[src/rtl/ntt_addr_gen.sv]
// ntt_addr_gen: butterfly address generator for one NTT stage.
// Latches stage geometry on a new-stage trigger and walks every butterfly.
// Ports: clk, i_reset (async, active-high); i_point_configuration (N=64<<cfg),
//   i_working, i_new_stage_trigger, geometry (i_calcs_per_group, i_stride,
//   i_stride_index_offset, i_group_offset); i_ready / o_valid handshake;
//   o_addr_a, o_addr_b, o_twiddle_idx, o_last, o_stage_done, o_busy.
module ntt_addr_gen #(
   parameter int ADDR_W = 13,
   parameter int TW_W   = 12
) (
   input  logic              clk,
   input  logic              i_reset,
   input  logic [2:0]        i_point_configuration,
   input  logic              i_working,
   input  logic              i_new_stage_trigger,
   input  logic [9:0]        i_calcs_per_group,
   input  logic [7:0]        i_stride_index_offset,
   input  logic [9:0]        i_stride,
   input  logic [7:0]        i_group_offset,
   input  logic              i_ready,
   output logic              o_valid,
   output logic [ADDR_W-1:0] o_addr_a,
   output logic [ADDR_W-1:0] o_addr_b,
   output logic [TW_W-1:0]   o_twiddle_idx,
   output logic              o_last,
   output logic              o_stage_done,
   output logic              o_busy
);

   typedef enum logic {IDLE, RUN} state_t;

   state_t            state_q, state_d;
   logic [11:0]       tlast_q, tlast_d;
   logic [11:0]       cnt_q, cnt_d;
   logic [9:0]        cm1_q, cm1_d;
   logic [9:0]        k_q, k_d;
   logic [9:0]        stride_q, stride_d;
   logic [7:0]        sio_q, sio_d;
   logic [7:0]        goff_q, goff_d;
   logic [ADDR_W-1:0] base_q, base_d;
   logic [ADDR_W-1:0] a_q, a_d;
   logic [ADDR_W-1:0] b_q, b_d;
   logic [TW_W-1:0]   tw_q, tw_d;
   logic              last_q, last_d;
   logic              done_q, done_d;
   logic              start;
   logic [12:0]       total;

   assign start = i_new_stage_trigger && i_working;
   assign total = 13'd32 << i_point_configuration;

   always_comb begin
      state_d  = state_q;
      tlast_d  = tlast_q;
      cnt_d    = cnt_q;
      cm1_d    = cm1_q;
      k_d      = k_q;
      stride_d = stride_q;
      sio_d    = sio_q;
      goff_d   = goff_q;
      base_d   = base_q;
      tw_d     = tw_q;
      done_d   = 1'b0;
      // A trigger always wins, even over the final handshake.
      if (start) begin
         state_d  = RUN;
         tlast_d  = 12'(total - 13'd1);
         cm1_d    = (i_calcs_per_group == '0) ? '0
                                              : i_calcs_per_group - 10'd1;
         stride_d = i_stride;
         sio_d    = i_stride_index_offset;
         goff_d   = i_group_offset;
         cnt_d    = '0;
         k_d      = '0;
         base_d   = '0;
         tw_d     = '0;
      end else if (state_q == RUN && !i_working) begin
         state_d = IDLE;
      end else if (state_q == RUN && i_ready) begin
         if (cnt_q == tlast_q) begin
            state_d = IDLE;
            done_d  = 1'b1;
         end else begin
            cnt_d = cnt_q + 12'd1;
            if (k_q == cm1_q) begin
               k_d    = '0;
               tw_d   = '0;
               base_d = base_q + ADDR_W'(stride_q) + ADDR_W'(goff_q);
            end else begin
               k_d  = k_q + 10'd1;
               tw_d = tw_q + TW_W'(sio_q);
            end
         end
      end
      // Output registers load the pair for the next-state counters.
      a_d    = base_d + ADDR_W'(k_d);
      b_d    = a_d + ADDR_W'(stride_d);
      last_d = (state_d == RUN) && (cnt_d == tlast_d);
   end

   always_ff @(posedge clk or posedge i_reset) begin
      if (i_reset) begin
         state_q  <= IDLE;
         tlast_q  <= '0;
         cnt_q    <= '0;
         cm1_q    <= '0;
         k_q      <= '0;
         stride_q <= '0;
         sio_q    <= '0;
         goff_q   <= '0;
         base_q   <= '0;
         tw_q     <= '0;
         a_q      <= '0;
         b_q      <= '0;
         last_q   <= 1'b0;
         done_q   <= 1'b0;
      end else begin
         state_q  <= state_d;
         tlast_q  <= tlast_d;
         cnt_q    <= cnt_d;
         cm1_q    <= cm1_d;
         k_q      <= k_d;
         stride_q <= stride_d;
         sio_q    <= sio_d;
         goff_q   <= goff_d;
         base_q   <= base_d;
         tw_q     <= tw_d;
         a_q      <= a_d;
         b_q      <= b_d;
         last_q   <= last_d;
         done_q   <= done_d;
      end
   end

   assign o_valid       = (state_q == RUN);
   assign o_busy        = (state_q == RUN);
   assign o_addr_a      = a_q;
   assign o_addr_b      = b_q;
   assign o_twiddle_idx = tw_q;
   assign o_last        = last_q;
   assign o_stage_done  = done_q;

endmodule

[config.mk]
export PLATFORM = ihp-sg13g2
export DESIGN_NAME = ntt_addr_gen
export DESIGN_NICKNAME = d
export VERILOG_FILES = /design/src/rtl/ntt_addr_gen.sv
export SDC_FILE = /design/constraint.sdc
export NUM_CORES = 1
export LEC_CHECK = 0
export BUFFER_PORTS_ARGS = -buffer_cell sg13g2_buf_2
export CAP_MARGIN = 5
export CORE_MARGIN = 30
export CORE_UTILIZATION = 55
export DETAILED_ROUTE_END_ITERATION = 10
export PLACE_DENSITY = 0.89
export SYNTH_ARGS = -nofsm -noshare
export SYNTH_HDL_FRONTEND = slang
export SYNTH_SLANG_ARGS = --single-unit
[constraint.sdc]
create_clock -name clk -period 3.68 [get_ports clk]
set_input_delay 0.736 -clock clk [delete_from_list [all_inputs] [get_ports clk]]
set_output_delay 0.736 -clock clk [all_outputs]
set_load 0.01 [all_outputs]
* Word level (Yosys, flattened, before mapping)
Cells that the tools add are included.
Operators by class: add/subtract/negate cells 9, multiply operators 0, divide/modulo/power cells 0, order comparisons 0, equality and inequality tests 5, shift-type cells 1, mux-type cells 30, bitwise logic cells 0, reduce and logical (&&, ||, !) cells 8
Operator list (number):
- 12-bit 2-to-1 mux | 10
- 10-bit 2-to-1 mux | 7
- 13-bit 2-to-1 mux | 5
- 13-bit by 10-bit adder with 13-bit output | 3
- 12-bit == test | 2
- 13-bit by 8-bit adder with 13-bit output | 1
- 12-bit by 1-bit adder with 12-bit output, second input constant | 1
- 12-bit by 8-bit adder with 12-bit output | 1
- 6-bit by 3-bit left shift with 12-bit output, first input constant | 1
- 12-bit by 1-bit subtractor with 12-bit output, second input constant | 1
- 10-bit by 1-bit adder with 10-bit output, second input constant | 1
- 10-bit == test | 1
- 10-bit logical NOT | 1
- 10-bit by 1-bit subtractor with 10-bit output, second input constant | 1
- 1-bit 2-to-1 mux | 8
- 1-bit logical AND | 4
- 2-bit inequality test, second input constant | 2
- 3-bit AND reduction | 1
- 2-bit nonzero test | 1
- 1-bit logical NOT | 1
Word-level totals: register bits 124, bits in latches 0, memory bits (writable) 0, memory bits (read-only) 0, input bits 44, output and inout bits 42, logic and storage cells 67, memories kept 0

* Depth between registers and ports, before layout
Gate-level depths: netlist (run 1).
depth after elaboration 9, depth in mapped cells 23, mapped depth without buffers 18

* Worst setup path before layout (run 1)
OpenSTA, ideal clock, no wires.
path kind input port to flip-flop, start point input port i_working, end point register b_q[11], in the netlist o_addr_b[11], library setup time 0.125 ns, arrival 3.196 ns, required time 3.555 ns, setup slack 0.360 ns, stages on the path 18, buffers on the path 2, cell sequence buf_2 nand3_1 buf_1 or4_2 nor3_1 mux2_1 nand4_1 and3_1 a221oi_1 a21o_1 nand4_1 xnor2_1 nor4_2 nor4_1 a21o_2 a221oi_1 nor2_1 xnor2_1
Between the ends: word-level cells in the longest chain between the ends 6, elaborated cells between the ends (all ways) 10, those cells by class add/sub (2); mux (5); reduce/logical (3)
Ends and longest elaborated chain:
- start: declaration | RTL line 14 | input logic i_working,
- 1-bit logical NOT | RTL line 77 | end else if (state_q == RUN && !i_working) begin
- 1-bit logical AND | RTL line 77
- 13-bit 2-to-1 mux | RTL line 77
- 13-bit 2-to-1 mux * | RTL line 65 | if (start) begin
- named net base_d[1] | RTL line 40 | logic [ADDR_W-1:0] base_q, base_d;
- 13-bit by 10-bit adder with 13-bit output * | RTL line 96 | a_d = base_d + ADDR_W'(k_d);
- named net a_d[7] | RTL line 41 | logic [ADDR_W-1:0] a_q, a_d;
- 13-bit by 10-bit adder with 13-bit output * | RTL line 97 | b_d = a_d + ADDR_W'(stride_d);
- named net b_d[11] | RTL line 42 | logic [ADDR_W-1:0] b_q, b_d;
- end signal: assignment | RTL line 114 | b_q <= '0;
- end signal: assignment | RTL line 129 | b_q <= b_d;
- end: declaration | RTL line 42
The timed path passes the listed nets; every way through them passes the cells marked *. A chain may end at the register's enable or synchronous reset.

* Worst setup path after layout (run 1)
start point register k_q[9], end point register b_q[11], in the netlist o_addr_b[11]
Between the ends: word-level cells in the longest chain between the ends 8, elaborated cells between the ends (all ways) 14, those cells by class add/sub (3); eq/ne (1); mux (10)
Ends and longest elaborated chain:
- start: declaration | RTL line 36 | logic [9:0] k_q, k_d;
- start signal: assignment | RTL line 122 | k_q <= k_d;
- 10-bit by 1-bit adder with 10-bit output or 10-bit == test (tied branches) | RTL line 90, 85
- 10-bit 2-to-1 mux or 13-bit 2-to-1 mux (tied branches) | RTL line 85 | if (k_q == cm1_q) begin
- 10-bit 2-to-1 mux or 13-bit 2-to-1 mux (tied branches) | RTL line 80 | if (cnt_q == tlast_q) begin
- 10-bit 2-to-1 mux or 13-bit 2-to-1 mux (tied branches) | RTL line 79 | end else if (state_q == RUN && i_ready) begin
- 10-bit 2-to-1 mux or 13-bit 2-to-1 mux (tied branches) | RTL line 77
- 10-bit 2-to-1 mux or 13-bit 2-to-1 mux (tied branches) | RTL line 65
- 13-bit by 10-bit adder with 13-bit output * | RTL line 96
- 13-bit by 10-bit adder with 13-bit output * | RTL line 97
- named net b_d[11] | RTL line 42
Marked as above.

==> impl_metrics.json, run 1 <==
{
  "status": "finished with violations",
  "violations": "max-fanout violations",
  "final_antenna_net_count": 0,
  "diodes": 0,
  "vias": 6969,
  "track_usage_pct": 7.87,
  "cts_sinks": 124,
  "slew_headroom_pct": 83.5,
  "fmax_mhz": 287,
  "drc": 0,
  "final_max_slew_viol_count": 0,
  "final_layout_size_suffix_gt1_share_pct": 14.5,
  "initial_core_util_pct": 55.8,
  "nWellTaps": 0,
  "syn_nets": 951,
  "skew_ps": 6.79,
  "yosysTopAreaCell": "dfrbpq_1",
  "hpwlAfterDp_mm": 22.0,
  "clk_latency_ps": 360,
  "rows": 42,
  "leakage_nw": 683,
  "setup_ws_ps": 192,
  "clkTransAtPathRegs_ps": 20,
  "most-common-layout-cells": "dfrbpq_1 (124), buf_2 (90), xnor2_1 (88)",
  "portBuffers": 85,
  "grt_pass1_vias": 6804,
  "dpl.cell_count": 1004,
  "root_buffer": "buf_8",
  "ys.flop_type": "dfrbpq_1",
  "dp_slack_ps": 15.0,
  "crit_required_ps": 3910,
  "min-delay-start": "cm1_q[2]",
  "synth_top_area_share_pct": 42.9,
  "r2r_slack_ps": 190,
  "cts_buffer_depth": 3,
  "utilization_pct": 64.8,
  "drt_pre_antenna_iters": 5,
  "synthTopCellsByArea": "dfrbpq_1 (43%), xnor2_1 (9.0%), o21ai_1 (5.1%), xor2_1 (4.4%), nand2_1 (4.3%)",
  "start_kind": "register",
  "grt-ovfl-total": 0,
  "power_density_nw_per_um2": 263,
  "final_common_cell": "dfrbpq_1",
  "crit_start": "k_q[9]",
  "power.total_mw": 4.33,
  "instances_no_fill": 1059,
  "ys_seq_elements": 124,
  "arrival_ps": 3720,
  "whs_ps": 295,
  "gp_congestion": 0.513,
  "chipWidth_um": 220,
  "grt_pass1_wl_mm": 44.9,
  "h-tree-depth": 5,
  "dieArea_um2": 48600,
  "grt_max_degree": 17,
  "wl_per_cell_um": 27.5,
  "hp-class": "register to register",
  "post-route-period-util_pct": 94.8,
  "syn_avg_cell_area_um2": 15.6,
  "synth_cells": 907,
  "cts_made_buffers": 49,
  "cts_tree": "done",
  "final.min_clock_period_ps": 3490,
  "vias_per_cell": 6.58,
  "cap_viol_max_count": 0,
  "io_pins": 86,
  "final-hold-violation-count": 0,
  "r2r_start": "k_q[9]",
  "fanout_violations": 1,
  "syn_to_final_growth_pct": 16.1,
  "wl_mm": 29.1,
  "yosys_warnings": 1,
  "tightestPinTransition_ps": 415,
  "post_synth_instance_area_um2": 14200,
  "setup_violations": 0,
  "ys_seq_area_share_pct": 42.9,
  "die_y_um": 220,
  "drt_iter0_markers": 531,
  "antenna_found_initial": 0,
  "fp.coreArea_um2": 25400,
  "end_kind": "register",
  "synth_cell_type_count": 37,
  "critPathKind": "register to register",
  "critPathMaxFanout": 6,
  "layout.nets": 1101,
  "vdd_drop_max_v": 0.00684
}
[sequential cells by signal (all words and copies together) (netlist names)]
register	count
base_q	13
o_addr_a	13
o_addr_b	13
cnt_q	12
o_twiddle_idx	12
tlast_q	12
cm1_q	10
k_q	10
stride_q	10
goff_q	8
sio_q	8
o_busy	1
o_last	1
o_stage_done	1
[power breakdown]
group	switching, mW	internal [mW]
combinational	0.288	0.215
sequential	0.0587	1.96
clock	0.518	1.29
total	0.865	3.46
[path summary, 6_finish.rpt]
path                            cells past startpoint          endpoint
worst max-delay path                               19      o_addr_b[11]
worst min-delay path                                2          cm1_q[2]
min in group asynchronous                           2        tlast_q[7]
worst max register to register                     19      o_addr_b[11]
worst min register to register                      2          cm1_q[2]
max in group asynchronous                           6  o_twiddle_idx[3]
[layer usage]
metal / GRT usage (%) / up-vias / routed length (um)
Metal1: - / 3479 / -
Metal2: 20.7 / 3144 / 15300
Metal3: 11.7 / 334 / 11800
Metal4: 0.0269 / 12 / 1880
Metal5: 0 / - / 142
[critical path, stage by stage (launching register included)]
cell and delay, ps:
dfrbpq_1 250, xnor2_1 140, nand4_1 210, or3_1 260, buf_1 150, a221oi_1 220, o21ai_1 150, a22oi_1 180
a21oi_1 170, a21oi_1 180, mux2_1 160, nand3_1 190, a221oi_1 210, buf_2 140, nor4_2 40, nor4_1 230
a21o_2 160, a221oi_1 110, nor2_1 90, xnor2_1 110
[cells in the mapped netlist, types with 26 or more instances]
| cell type | number |
|---|---|
| xor2_1 | 43 |
| and2_1 | 26 |
| xnor2_1 | 88 |
| nand2_1 | 84 |
| nand3_1 | 28 |
| buf_1 | 41 |
| inv_1 | 48 |
| nor2_1 | 72 |
| o21ai_1 | 80 |
| dfrbpq_1 | 124 |
| mux2_1 | 32 |
| a21oi_1 | 39 |
[timing repair]
action | 4_1_cts | 5_1_grt
hold buffers | 0 | 0
endpoints found under the setup margin | 0 | 2
resized for setup | 0 | 1
setup buffers | 0 | 2
hold endpoints to repair | 0 | 0
[logic make-up after synthesis]
kind of cell           share of synthesized area [%]
AO/OA/AOI/OAI                                   12.4
XOR/XNOR                                        13.4
buffers and inverters                           6.07
flip-flops                                      42.9
multiplexers                                    4.10
AND/OR/NAND/NOR                                 21.1
[layout make-up]
class | count | area (um2)
fill | 1206 | 8930
multi-input combinational | 672 | 7240
sequential | 124 | 6070
clock buffer | 49 | 1500
timing repair buffer | 161 | 1330
inverter | 49 | 272
clock inverter | 4 | 21.8
[stage by stage]
| stage | setup TNS, ps | cell area [um2] |
|---|---|---|
| 2_1_floorplan | 0 | 14200 |
| 3_3_place_gp | 0 | 14900 |
| 3_5_place_dp | 0 | 14900 |
| 4_1_cts | 0 | 16400 |
| 5_1_grt | -23.8 | 16400 |
| 6_report | 0 | 16400 |
No activity file was read; power rests on OpenSTA's default activity.
==> inputs of run 2 (changes only) <==
--- a/config.mk
+++ b/config.mk
@@ -10,7 +10,7 @@
 export CORE_MARGIN = 30
 export CORE_UTILIZATION = 55
 export DETAILED_ROUTE_END_ITERATION = 10
-export PLACE_DENSITY = 0.89
+export PLACE_DENSITY = 0.77
 export SYNTH_ARGS = -nofsm -noshare
 export SYNTH_HDL_FRONTEND = slang
 export SYNTH_SLANG_ARGS = --single-unit
==> impl_metrics.json, run 2 (same netlist as run 1, synthesis figures left out) <==
{
  "status": "finished with violations",
  "violations": "max-fanout violations",
  "cts_tree": "done",
  "most-common-layout-cells": "dfrbpq_1 (124), xnor2_1 (88), buf_2 (86)",
  "setup_violations": 0,
  "worst-path-buf-inv": 1,
  "final.min_clock_period_ps": 3420,
  "chipWidth_um": 220,
  "path_delay_family": "simple AND/OR/NAND/NOR gates",
  "syn_to_final_growth_pct": 16.2,
  "crit_required_ps": 3920,
  "antenna_found_initial": 0,
  "tightestPinTransition_ps": 414,
  "setup_tns_ps": 0,
  "fmax_mhz": 293,
  "vias": 6717,
  "h-tree-depth": 5,
  "leakage_nw": 666,
  "grt-ovfl-total": 0,
  "grt_pass1_vias": 6695,
  "r2r_start": "cnt_q[0]",
  "fanout_violations": 1,
  "final_max_slew_viol_count": 0,
  "internal_power_mw": 3.46,
  "worstPathCellList": "xor2_1 > nor4_1 > nand3_1 > buf_1 > nand4_1 > nand4_1 > a21oi_1 > mux2_1 > a21oi_1 > o21ai_1 > nand3_1 > a221oi_1 > nor4_2 > nor4_1 > a21o_2 > a221oi_1 > nor3_2 > xor2_1",
  "rows": 42,
  "arrival_ps": 3650,
  "min-delay-start": "tlast_q[3]",
  "initial_core_util_pct": 55.8,
  "io_pins": 86,
  "vdd_drop_max_v": 0.0132,
  "vias_per_cell": 6.34,
  "fp.coreArea_um2": 25400,
  "cp_slowest_stage_delay_ps": 280,
  "final-hold-violation-count": 0,
  "critPathKind": "register to register",
  "final_antenna_net_count": 0,
  "dieArea_um2": 48600,
  "drc": 0,
  "slew_headroom_pct": 83.5,
  "p_sw_share_pct": 19.7,
  "clkTransAtPathRegs_ps": 20,
  "cts_sinks": 124,
  "hp-class": "register to register",
  "portBuffers": 85,
  "power_frac_comb_pct": 11.5,
  "hpwlAfterDp_mm": 21.5,
  "switchingPower_mw": 0.852,
  "power_density_nw_per_um2": 262,
  "hold_end": "tlast_q[3]",
  "nWellTaps": 0,
  "crit_slowest_cell": "nor4_1",
  "p_seq_share_pct": 46.7,
  "die_y_um": 220,
  "cap_viol_max_count": 0,
  "critPathMaxFanout": 7,
  "r2r_slack_ps": 260,
  "final_common_cell": "dfrbpq_1",
  "rr_worst_depth": 18,
  "post-route-period-util_pct": 92.9,
  "rsz0062_at_grt": "false",
  "root_buffer": "buf_8",
  "gp_congestion": 0.495,
  "grt_max_degree": 17,
  "pwr-share-clk_pct": 41.7,
  "clk_latency_ps": 370,
  "final_layout_size_suffix_gt1_share_pct": 14.4,
  "drt_iter0_markers": 396,
  "cts_buffer_depth": 3,
  "grt_pass1_wl_mm": 44.1,
  "hold-path-cell-count": 1,
  "track_usage_pct": 7.73,
  "cts_made_buffers": 49,
  "power.total_mw": 4.32,
  "skew_ps": 5.89,
  "start_kind": "register",
  "r2r_end": "o_addr_b[12]",
  "wl_mm": 28.1,
  "layout.nets": 1102,
  "end_kind": "register",
  "diodes": 0,
  "drt_pre_antenna_iters": 6,
  "wl_per_cell_um": 26.5
}
run 2: cell types whose count changed in the layout (fill, tap and decap cells not counted), sizes merged:
cell  previous run  this run
buf            210       211
run 2: final cells by class:
cell class,count,area (um2)
timing repair buffer,162,1350
inverter,49,272
clock buffer,49,1500
multi-input combinational,672,7240
clock inverter,4,21.8
sequential,124,6070
fill,1272,8910
run 2: what timing repair did:
action                     in CTS  in global routing
setup endpoints to repair       0                  3
setup buffers                   0                  5
hold buffers                    0                  0
resized for setup               0                  1
run 2: metrics by stage:
step                setup slack (ps)  area (um2)  hold WS [ps]  instances  util (%)
global placement                 130       14900           283       1002      58.6
CTS                              175       16400           296       1055      64.7
finish                           261       16500           292       1060      64.9
global route                    43.7       16500           303       1060      64.9
detailed placement               122       14900           285       1002      58.6
floorplan                        360       14200           270        907         -
run 2: power by group through the flow:
| stage | Sequential [mW] | Clock, mW | Combinational [mW] |
|---|---|---|---|
| CTS | 2.02 | 1.82 | 0.492 |
| detailed placement | 2.03 | 0 | 0.486 |
| finish | 2.02 | 1.80 | 0.497 |
| floorplan | 2.03 | 0 | 0.361 |
| global route | 2.03 | 1.89 | 0.551 |
| global placement | 2.03 | 0 | 0.478 |
run 2: worst max-delay path by stage:
stage	start	endpoint	slack, ps	cells after the start
final	cnt_q[0]	o_addr_b[12]	260	18
after global routing	cnt_q[0]	o_addr_b[12]	40	19
after CTS	k_q[1]	o_addr_b[12]	170	18
after detailed placement	i_working	o_addr_b[12]	120	19
after global placement	i_working	o_addr_b[12]	130	18
after floorplan	i_working	o_addr_b[11]	360	18
run 2: worst reg2reg max path, stage delays in order (launching register included):
cell and delay [ps]:
dfrbpq_1 210, xor2_1 110, nor4_1 280, nand3_1 270, buf_1 200, nand4_1 90
nand4_1 170, a21oi_1 220, mux2_1 160, a21oi_1 100, o21ai_1 160, nand3_1 210
a221oi_1 270, nor4_2 100, nor4_1 250, a21o_2 160, a221oi_1 110, nor3_2 100
xor2_1 120
run 2: routing by layer:
layer   wire, um  part of all wire [%]  track usage (%)  up-vias
Metal4      1120                   4.0                0        0
Metal2     15000                    53             19.7     3015
Metal1         -                     -                -     3487
Metal5         0                     0                0        -
Metal3     12000                    43             12.0      215
